`config.mk`:
```
export PLATFORM = ihp-sg13g2
export DESIGN_NAME = univ_shift_seq
export DESIGN_NICKNAME = d
export VERILOG_FILES = /design/src/rtl/univ_shift_seq.sv
export SDC_FILE = /design/constraint.sdc
export NUM_CORES = 1
export LEC_CHECK = 0
export BUFFER_PORTS_ARGS = -buffer_cell sg13g2_buf_1
export CAP_MARGIN = 5
export CELL_PAD_IN_SITES_DETAIL_PLACEMENT = 1
export CELL_PAD_IN_SITES_GLOBAL_PLACEMENT = 2
export CORE_AREA = 24 24 119 122
export CTS_CLUSTER_SIZE = 5
export DETAILED_ROUTE_END_ITERATION = 10
export DIE_AREA = 0 0 143 146
export PLACE_DENSITY = 0.8
export SETUP_SLACK_MARGIN = 0.3
export SLEW_MARGIN = 10
export SYNTH_ARGS = -nofsm -noshare
export SYNTH_HDL_FRONTEND = slang
export SYNTH_SLANG_ARGS = --single-unit
```
`constraint.sdc`:
```
create_clock -name clk -period 1.4 [get_ports clk]
set_clock_uncertainty 0.2 [all_clocks]
set_input_delay 0.28 -clock clk [delete_from_list [all_inputs] [get_ports clk]]
set_output_delay 0.28 -clock clk [all_outputs]
set_load 0.05 [all_outputs]
```
`src/rtl/univ_shift_seq.sv`:
```
// ---------------------------------------------------------------------------
// univ_shift_seq
//
// Sequenced universal shift register. A start command either loads parallel
// data, or performs a multi-step shift/rotate of `count` single-bit steps at
// one step per clock. Progress is reported with `busy` (high while stepping)
// and a one-cycle `done` pulse after every accepted command.
//
// Configuration macro:
//   USHIFT_ROTATE_EN  defined   : modes 5 (ROL) and 6 (ROR) rotate.
//                     undefined : rotate logic is not built; modes 5 and 6
//                                 act as HOLD (straight to DONE, no change).
//
// Parameters:
//   WIDTH  data register width (>= 2)
//   CNT_W  width of the step-count input
//
// Ports:
//   clk       in   clock, rising edge
//   reset     in   asynchronous, active-low reset
//   start     in   command strobe, sampled only in IDLE
//   mode      in   [2:0] 0 HOLD, 1 LOAD, 2 SHL, 3 SHR, 4 ASR, 5 ROL, 6 ROR,
//                  7 reserved (HOLD)
//   count     in   [CNT_W-1:0] number of 1-bit steps
//   data_in   in   [WIDTH-1:0] parallel load value
//   sin       in   serial fill bit for SHL/SHR, sampled on every step
//   data_out  out  [WIDTH-1:0] register contents
//   sout      out  bit shifted/rotated out on the most recent step
//   busy      out  high while stepping
//   done      out  one-cycle completion pulse
// ---------------------------------------------------------------------------
module univ_shift_seq #(
    parameter int WIDTH = 16,
    parameter int CNT_W = 5
) (
    input  logic             clk,
    input  logic             reset,
    input  logic             start,
    input  logic [2:0]       mode,
    input  logic [CNT_W-1:0] count,
    input  logic [WIDTH-1:0] data_in,
    input  logic             sin,
    output logic [WIDTH-1:0] data_out,
    output logic             sout,
    output logic             busy,
    output logic             done
);

    typedef enum logic [1:0] {
        ST_IDLE,
        ST_SHIFT,
        ST_DONE
    } state_t;

    typedef enum logic [2:0] {
        OP_HOLD = 3'd0,
        OP_LOAD = 3'd1,
        OP_SHL  = 3'd2,
        OP_SHR  = 3'd3,
        OP_ASR  = 3'd4,
        OP_ROL  = 3'd5,
        OP_ROR  = 3'd6,
        OP_RSVD = 3'd7
    } op_t;

    state_t           state, state_n;
    op_t              op_q, op_n;
    logic [CNT_W-1:0] remaining, remaining_n;
    logic [WIDTH-1:0] data_n;
    logic             sout_n;
    op_t              op_in;

    assign op_in = op_t'(mode);

    // Modes that enter SHIFT when given a non-zero count. Without the rotate
    // build, ROL/ROR fall into the HOLD path and never reach SHIFT.
    function automatic logic is_step_op(input op_t op);
        case (op)
            OP_SHL, OP_SHR, OP_ASR: is_step_op = 1'b1;
`ifdef USHIFT_ROTATE_EN
            OP_ROL, OP_ROR:         is_step_op = 1'b1;
`endif
            default:                is_step_op = 1'b0;
        endcase
    endfunction

    // Next-state and datapath logic.
    always_comb begin
        // NOTE: every variable gets a default first so no path leaves one
        // unassigned; an unassigned path in always_comb would infer a latch.
        state_n     = state;
        op_n        = op_q;
        remaining_n = remaining;
        data_n      = data_out;
        sout_n      = sout;

        case (state)
            ST_IDLE: begin
                if (start) begin
                    if (op_in == OP_LOAD) begin
                        data_n  = data_in;
                        state_n = ST_DONE;
                    end else if (is_step_op(op_in) && (count != '0)) begin
                        op_n        = op_in;
                        remaining_n = count;
                        state_n     = ST_SHIFT;
                    end else begin
                        // HOLD, reserved, disabled rotate, or zero count.
                        state_n = ST_DONE;
                    end
                end
            end

            ST_SHIFT: begin
                case (op_q)
                    OP_SHL: begin
                        data_n = {data_out[WIDTH-2:0], sin};
                        sout_n = data_out[WIDTH-1];
                    end
                    OP_SHR: begin
                        data_n = {sin, data_out[WIDTH-1:1]};
                        sout_n = data_out[0];
                    end
                    OP_ASR: begin
                        data_n = {data_out[WIDTH-1], data_out[WIDTH-1:1]};
                        sout_n = data_out[0];
                    end
`ifdef USHIFT_ROTATE_EN
                    OP_ROL: begin
                        data_n = {data_out[WIDTH-2:0], data_out[WIDTH-1]};
                        sout_n = data_out[WIDTH-1];
                    end
                    OP_ROR: begin
                        data_n = {data_out[0], data_out[WIDTH-1:1]};
                        sout_n = data_out[0];
                    end
`endif
                    default: begin
                        data_n = data_out;
                        sout_n = sout;
                    end
                endcase

                remaining_n = remaining - CNT_W'(1);
                if (remaining == CNT_W'(1)) begin
                    state_n = ST_DONE;
                end
            end

            ST_DONE: begin
                // Any start seen here is dropped, not queued.
                state_n = ST_IDLE;
            end

            default: begin
                state_n = ST_IDLE;
            end
        endcase
    end

    // State and output registers. busy/done are registered decodes of the
    // next state so every output comes straight from a flop.
    always_ff @(posedge clk or negedge reset) begin
        if (!reset) begin
            state     <= ST_IDLE;
            op_q      <= OP_HOLD;
            remaining <= '0;
            data_out  <= '0;
            sout      <= 1'b0;
            busy      <= 1'b0;
            done      <= 1'b0;
        end else begin
            // NOTE: non-blocking assignments here so every register samples
            // the pre-edge values computed above, independent of order.
            state     <= state_n;
            op_q      <= op_n;
            remaining <= remaining_n;
            data_out  <= data_n;
            sout      <= sout_n;
            busy      <= (state_n == ST_SHIFT);
            done      <= (state_n == ST_DONE);
        end
    end

endmodule

```
==> results of run 1 <==
==> how the worst min path moves through the flow <==
| stage | to | slack (ns) | cells after the start |
|---|---|---|---|
| 6_report | remaining[4]$_DFFE_PN0P_ | 0.08 | 3 |
| 5_1_grt | remaining[4]$_DFFE_PN0P_ | 0.06 | 3 |
| 4_1_cts | op_q[0]$_DFFE_PN0P_ | 0.07 | 3 |
| 3_5_place_dp | done$_DFF_PN0_ | 0.07 | 1 |
| 3_3_place_gp | done$_DFF_PN0_ | 0.07 | 1 |
| 2_1_floorplan | remaining[4]$_DFFE_PN0P_ | 0.10 | 2 |
==> critical path, delay by kind of cell (launching register included) <==
family                 cells  cell delay, ns
AO/OA/AOI/OAI              3            0.22
buffers and inverters      2            0.21
flip-flops                 1            0.21
AND/OR/NAND/NOR            2            0.33
==> cells in the mapped netlist <==
cell type and count:
xnor2_1 1, nor4_1 4, a221oi_1 4, nand2_1 16
or2_2 1, nand3b_1 1, and2_1 1, buf_8 2
nand2b_1 5, buf_2 4, or4_1 1, o21ai_1 38
nand2b_2 1, nor2_1 21, nor3_1 7, a22oi_1 1
mux2_1 18, mux2_2 2, nand3_1 1, buf_1 4
nor2b_1 4, a21o_1 1, xor2_1 1, dfrbpq_1 27
nor4_2 1, a21oi_1 8, inv_1 13
==> registers in the layout (all words and copies together), names as in the netlist <==
register   cells
remaining      5
data_out      16
sout           1
op_q           3
state          1
done           1
==> cell families after synthesis <==
| group | count (synthesis) | synth area share |
|---|---|---|
| AO/OA/AOI/OAI | 52 | 0.169 |
| XOR/XNOR | 2 | 0.00984 |
| buffers and inverters | 23 | 0.0621 |
| flip-flops | 27 | 0.448 |
| multiplexers | 20 | 0.124 |
| AND/OR/NAND/NOR | 64 | 0.186 |
==> layer usage <==
metal	wire [um]	vias to the layer above	part of all wire	GRT usage
Metal5	0	-	0	0
Metal1	-	864	-	-
Metal2	4570	718	0.59	0.131
Metal3	3090	8	0.40	0.0756
Metal4	36	0	0.0047	0
==> cell type report <==
cell class	count	area [um^2]	area share
multi-input cells	138	1570	0.368
flip-flops and latches	27	1340	0.315
repair buffers	98	1200	0.281
clock buffers	6	79.8	0.0187
inverters	13	70.8	0.0166
clock inverters	1	5.44	0.00127
==> stage by stage <==
| stage | instances | area [um^2] |
|---|---|---|
| 6_report | 283 | 4270 |
| 5_1_grt | 283 | 4270 |
| 4_1_cts | 280 | 4020 |
| 3_5_place_dp | 256 | 3550 |
| 3_3_place_gp | 256 | 3550 |
| 2_1_floorplan | 188 | 2980 |
==> power groups by stage <==
stage	Combinational (uW)	Clock, uW	Sequential, uW
2_1_floorplan	1100	0	2160
3_3_place_gp	2030	0	1820
3_5_place_dp	2080	0	1830
4_1_cts	2480	325	1810
5_1_grt	2920	353	1900
6_report	2700	310	1850
==> what timing repair did <==
action	CTS	global route
setup buffers	17	3
hold endpoints to repair	0	0
resized for setup	55	44
hold buffers	0	0
setup endpoints to repair	45	45
pin swaps	25	8
==> impl_metrics.csv, run 1 <==
group,metric,value,unit
cells_and_area,antenna_cells,0,
timing,setup_tns,0,ns
cells_and_area,n_fill_cell,631,
setup_path,r2r_setup_slack,0.11,ns
power_and_ir_drop,total_power,4870,uW
clock_network,clkSinkCount,27,
drt,via_per_inst,5.62,
die,die-height,146,um
clock_network,cts_tree,"built",
min_path,hp-start,"count[4]",
die,taps,0,
timing,hold_ws,0.0771,ns
global_route,grtUsageTotal,0.0502,
timing,rsz0062_at_grt,"yes",
placement,dp_hpwl,5840,um
global_route,grt_max_degree,9,
placement,post-place-ws,-0.0389,ns
global_route,antenna_found_initial,0,
setup_path,worstPathArrival,1.16,ns
cells_and_area,syn2layout_area_growth,44.8,%
power_and_ir_drop,pwr-share-seq,0.381,
setup_path,endpoint_kind,"flop",
setup_path,path_common_cell,"o21ai_1",
drt,drtIter0Drc,127,
clock_network,clk_path_buf_depth,2,
synthesis,yosysWarnings,1,
cells_and_area,fin_nets,311,
min_path,worst_hold_path_type,"in2reg",
job,maxCapViolCount,0,
placement,gp_congestion,0.475,
power_and_ir_drop,p_leak,0.294,uW
cells_and_area,final_cell_mix,"54 x buf_1, 38 x o21ai_1, 20 x buf_4",
setup_path,crit_type,"reg2reg",
clock_network,cts_made_buffers,5,
setup_path,cp-start-kind,"flop",
clock_network,clock_latency,0.20,ns
cells_and_area,drive_above_1_share,0.332,
synthesis,ys_seq_area_frac,0.448,
global_route,grt_overflow_total,0,
power_and_ir_drop,intPower,3090,uW
power_and_ir_drop,pwr-share-clk,0.064,
power_and_ir_drop,p_switching,1780,uW
synthesis,synth_top_area_cell,"dfrbpq_1",
timing,timing.final.crit_share,0.919,
synthesis,synth.top_cell.area_share,0.448,
timing,setup_ws,0.113,ns
synthesis,syn_nets,216,
timing,hold_viol,0,
timing,period_minus_slack,1.29,ns
setup_path,endpoint,"data_out[0]$_DFFE_PN0P_",
global_route,grt_pass1_vias,1751,
timing,max_freq,777,MHz
die,dieWidth,143,um
cells_and_area,utilization,0.478,
power_and_ir_drop,power_density,1140,nW/um^2
timing,slew_headroom,0.911,
power_and_ir_drop,max-vdd-ir-drop,0.00989,V
setup_path,startpoint,"done$_DFF_PN0_",
drt,vias,1590,
drt,route.detailed.drc,0,
die,die-area,20900,um^2
timing,finalSetupViolations,0,
setup_path,rr_worst_depth,7,
synthesis,synth_area_leaders,"dfrbpq_1 45%, o21ai_1 12%, mux2_1 11%, nor2_1 5.2%, nand2_1 3.9%",
setup_path,worstReg2RegStart,"done$_DFF_PN0_",
placement,io_buffers,46,
synthesis,synth.avg_cell_area,15.7,um^2
power_and_ir_drop,swShare,0.366,
outcome,status,"finished clean",
die,fp-row-count,25,
die,boundaryPins,47,
die,initial_core_util,0.330,
drt,wl,7700,um
power_and_ir_drop,p_comb_frac,0.555,
setup_path,cpPeakStageDelay,0.21,ns
synthesis,synth_seq_cells,27,
clock_network,cts_root_buf,"buf_4",
setup_path,critical-path-slowest-cell,"dfrbpq_2",
drt,wire_per_inst,27.2,um
synthesis,synth.cell_area,2950,um^2
timing,drv_fanout,0,
cells_and_area,final_common_cell,"buf_1",
global_route,grt_pass1_wl,11800,um
synthesis,ys_types,27,
setup_path,path_cells,"nand2b_2 > or4_1 > o21ai_1 > buf_8 > buf_1 > o21ai_1 > o21ai_1",
timing,worst_pin_slew,0.222,ns
clock_network,htree_num_levels,2,
setup_path,critPathRequiredTime,1.27,ns
setup_path,r2r-end,"data_out[0]$_DFFE_PN0P_",
drt,drtAntennaViolNets,0,
clock_network,cts.reportedPaths.clkPinSlew,0.05,ns
timing,drv_slew,0,
setup_path,critPathMaxFanout,5,
drt,first_pass_iters,4,
synthesis,synth_cells,188,
die,core-area,8940,um^2
No activity file was read; power rests on OpenSTA's default activity.
==> inputs of run 2 (changes only) <==
--- a/config.mk
+++ b/config.mk
@@ -9,10 +9,10 @@
 export CAP_MARGIN = 5
 export CELL_PAD_IN_SITES_DETAIL_PLACEMENT = 1
 export CELL_PAD_IN_SITES_GLOBAL_PLACEMENT = 2
-export CORE_AREA = 24 24 119 122
+export CORE_AREA = 22 22 117 120
 export CTS_CLUSTER_SIZE = 5
 export DETAILED_ROUTE_END_ITERATION = 10
-export DIE_AREA = 0 0 143 146
+export DIE_AREA = 0 0 139 142
 export PLACE_DENSITY = 0.8
 export SETUP_SLACK_MARGIN = 0.3
 export SLEW_MARGIN = 10
==> run 2 against run 1 <==
  * The flow now finishes with violations (negative setup slack)
  * Via count is 2.5% higher
  * Hold slack lost 0.012 ns
  * Flip-flop and latch count stayed put
  * Combinational power hardly changed
  * Clock power hardly changed
  * Sequential power about the same
  * Design area decreased by 0.21%
  * Highest routed layer unchanged
==> impl_metrics.csv, run 2 (synthesized netlist as in run 1, its figures left out) <==
group,metric,value,unit
min_path,worst_hold_path_type,"in2reg",
setup_path,critPathMaxFanout,4,
clock_network,cts_tree,"built",
timing,slew_headroom,0.901,
cells_and_area,final_cell_mix,"53 x buf_1, 38 x o21ai_1, 20 x buf_4",
timing,max_freq,705,MHz
die,fp-row-count,25,
cells_and_area,drive_above_1_share,0.307,
die,dieWidth,139,um
cells_and_area,final_common_cell,"buf_1",
placement,placed_cells,252,
drt,wl,7970,um
timing,worst_pin_slew,0.248,ns
timing,period_minus_slack,1.42,ns
setup_path,worstPathArrival,1.29,ns
cells_and_area,reg_top3,"data_out x16, remaining x5, op_q x3",
setup_path,path_common_cell,"buf_1",
global_route,antenna_found_initial,0,
global_route,grt_pass1_wl,11800,um
outcome,status,"finished with violations",
timing,hold_viol,0,
drt,wl_metal4,93,um
drt,wl_metal3,3180,um
drt,wire_per_inst,27.8,um
global_route,grtUsageTotal,0.0538,
timing,rsz0062_at_grt,"yes",
clock_network,clk_path_buf_depth,2,
die,core-area,8940,um^2
setup_path,critical_path_buf_inv_count,6,
global_route,grt_max_degree,9,
timing,setup_tns,-0.0193,ns
die,taps,0,
setup_path,cp_top_family,"buffers and inverters",
setup_path,cp-start-kind,"flop",
setup_path,critical-path-slowest-cell,"dfrbpq_2",
power_and_ir_drop,p_leak,0.296,uW
setup_path,rr_worst_depth,11,
power_and_ir_drop,total_power,4880,uW
drt,first_pass_iters,4,
global_route,grt_pass1_vias,1746,
clock_network,cts_root_buf,"buf_4",
cells_and_area,top_register,"data_out",
clock_network,htree_num_levels,2,
drt,drtIter0Drc,126,
setup_path,critPathRequiredTime,1.27,ns
min_path,hp-start,"mode[0]",
cells_and_area,n_fill_cell,623,
drt,via_per_inst,5.68,
global_route,grt_overflow_total,0,
power_and_ir_drop,max-vdd-ir-drop,0.00735,V
drt,drtAntennaViolNets,0,
setup_path,r2r_setup_slack,-0.02,ns
timing,timing.final.crit_share,1.01,
setup_path,cpPeakStageDelay,0.20,ns
clock_network,clock_latency,0.20,ns
clock_network,clkSinkCount,27,
setup_path,path_cells,"nand2b_2 > buf_1 > buf_1 > buf_1 > buf_1 > buf_1 > buf_1 > a21oi_2 > nor4_2 > a22oi_1 > o21ai_1",
timing,setup_ws,-0.0193,ns
clock_network,cts_hold_buf,0,
timing,finalSetupViolations,1,
cells_and_area,largest_reg_flops,16,
timing,drv_fanout,0,
die,initial_core_util,0.330,
setup_path,startpoint,"op_q[0]$_DFFE_PN0P_",
setup_path,worstReg2RegStart,"op_q[0]$_DFFE_PN0P_",
die,die-area,19700,um^2
die,boundaryPins,47,
placement,dp_hpwl,5640,um
timing,drv_slew,0,
cells_and_area,antenna_cells,0,
setup_path,endpoint,"data_out[15]$_DFFE_PN0P_",
drt,vias,1630,
placement,io_buffers,46,
cells_and_area,fin_nets,315,
power_and_ir_drop,power_density,1140,nW/um^2
setup_path,crit_type,"reg2reg",
placement,gp_congestion,0.504,
drt,route.detailed.drc,0,
clock_network,cts.reportedPaths.clkPinSlew,0.05,ns
cells_and_area,syn2layout_area_growth,44.5,%
cells_and_area,stdcell_count,287,
drt,wl_metal2,4700,um
setup_path,r2r-end,"data_out[15]$_DFFE_PN0P_",
clock_network,cts_made_buffers,5,
outcome,violations,"negative setup slack",
setup_path,path_depth,11,
setup_path,endpoint_kind,"flop",
die,die-height,142,um
job,maxCapViolCount,0,
run 2: stage by stage:
stage,area [um^2],hold slack [ns],worst slack [ns],util
6_report,4260,0.0649,-0.0193,0.477
5_1_grt,4260,0.0687,-0.107,0.477
4_1_cts,3980,0.0512,0.0826,0.445
3_5_place_dp,3470,0.0659,-0.0171,0.388
3_3_place_gp,3470,0.0621,-0.00313,0.388
2_1_floorplan,2980,0.103,0.0581,-
run 2: worst min-delay path, stage by stage:
cell and delay (ns):
buf_2 0.07, nand2_1 0.04, o21ai_1 0.04
run 2: area by class of cell:
class                   instances  area, um^2  share of cell area
multi-input cells             138        1560               0.366
flip-flops and latches         27        1340               0.314
repair buffers                102        1210               0.284
clock buffers                   6        79.8              0.0187
inverters                      13        70.8              0.0166
clock inverters                 1        5.44             0.00128
run 2: worst min path at each step:
stage	to	cells after the start	slack (ns)
finish	op_q[0]$_DFFE_PN0P_	3	0.06
global route	op_q[0]$_DFFE_PN0P_	3	0.07
CTS	op_q[0]$_DFFE_PN0P_	3	0.05
detailed placement	done$_DFF_PN0_	1	0.07
global placement	done$_DFF_PN0_	1	0.06
floorplan	remaining[4]$_DFFE_PN0P_	2	0.10
run 2: report_power, final:
part / internal [uW] / switching (uW) / total (uW)
Clock: 143 / 170 / 313
Combinational: 1370 / 1350 / 2720
Sequential: 1570 / 274 / 1850
run 2: repair_timing:
action / 4_1_cts / 5_1_grt
hold endpoints to repair: 0 / 0
pin swaps: 5 / 11
setup buffers: 23 / 5
resized for setup: 53 / 43
setup endpoints to repair: 44 / 45
run 2: per-layer routing:
metal	global-route usage	vias up	share of wire
Metal2	0.149	732	0.59
Metal5	0	-	0
Metal3	0.0768	23	0.40
Metal4	0	0	0.012
Metal1	-	875	-
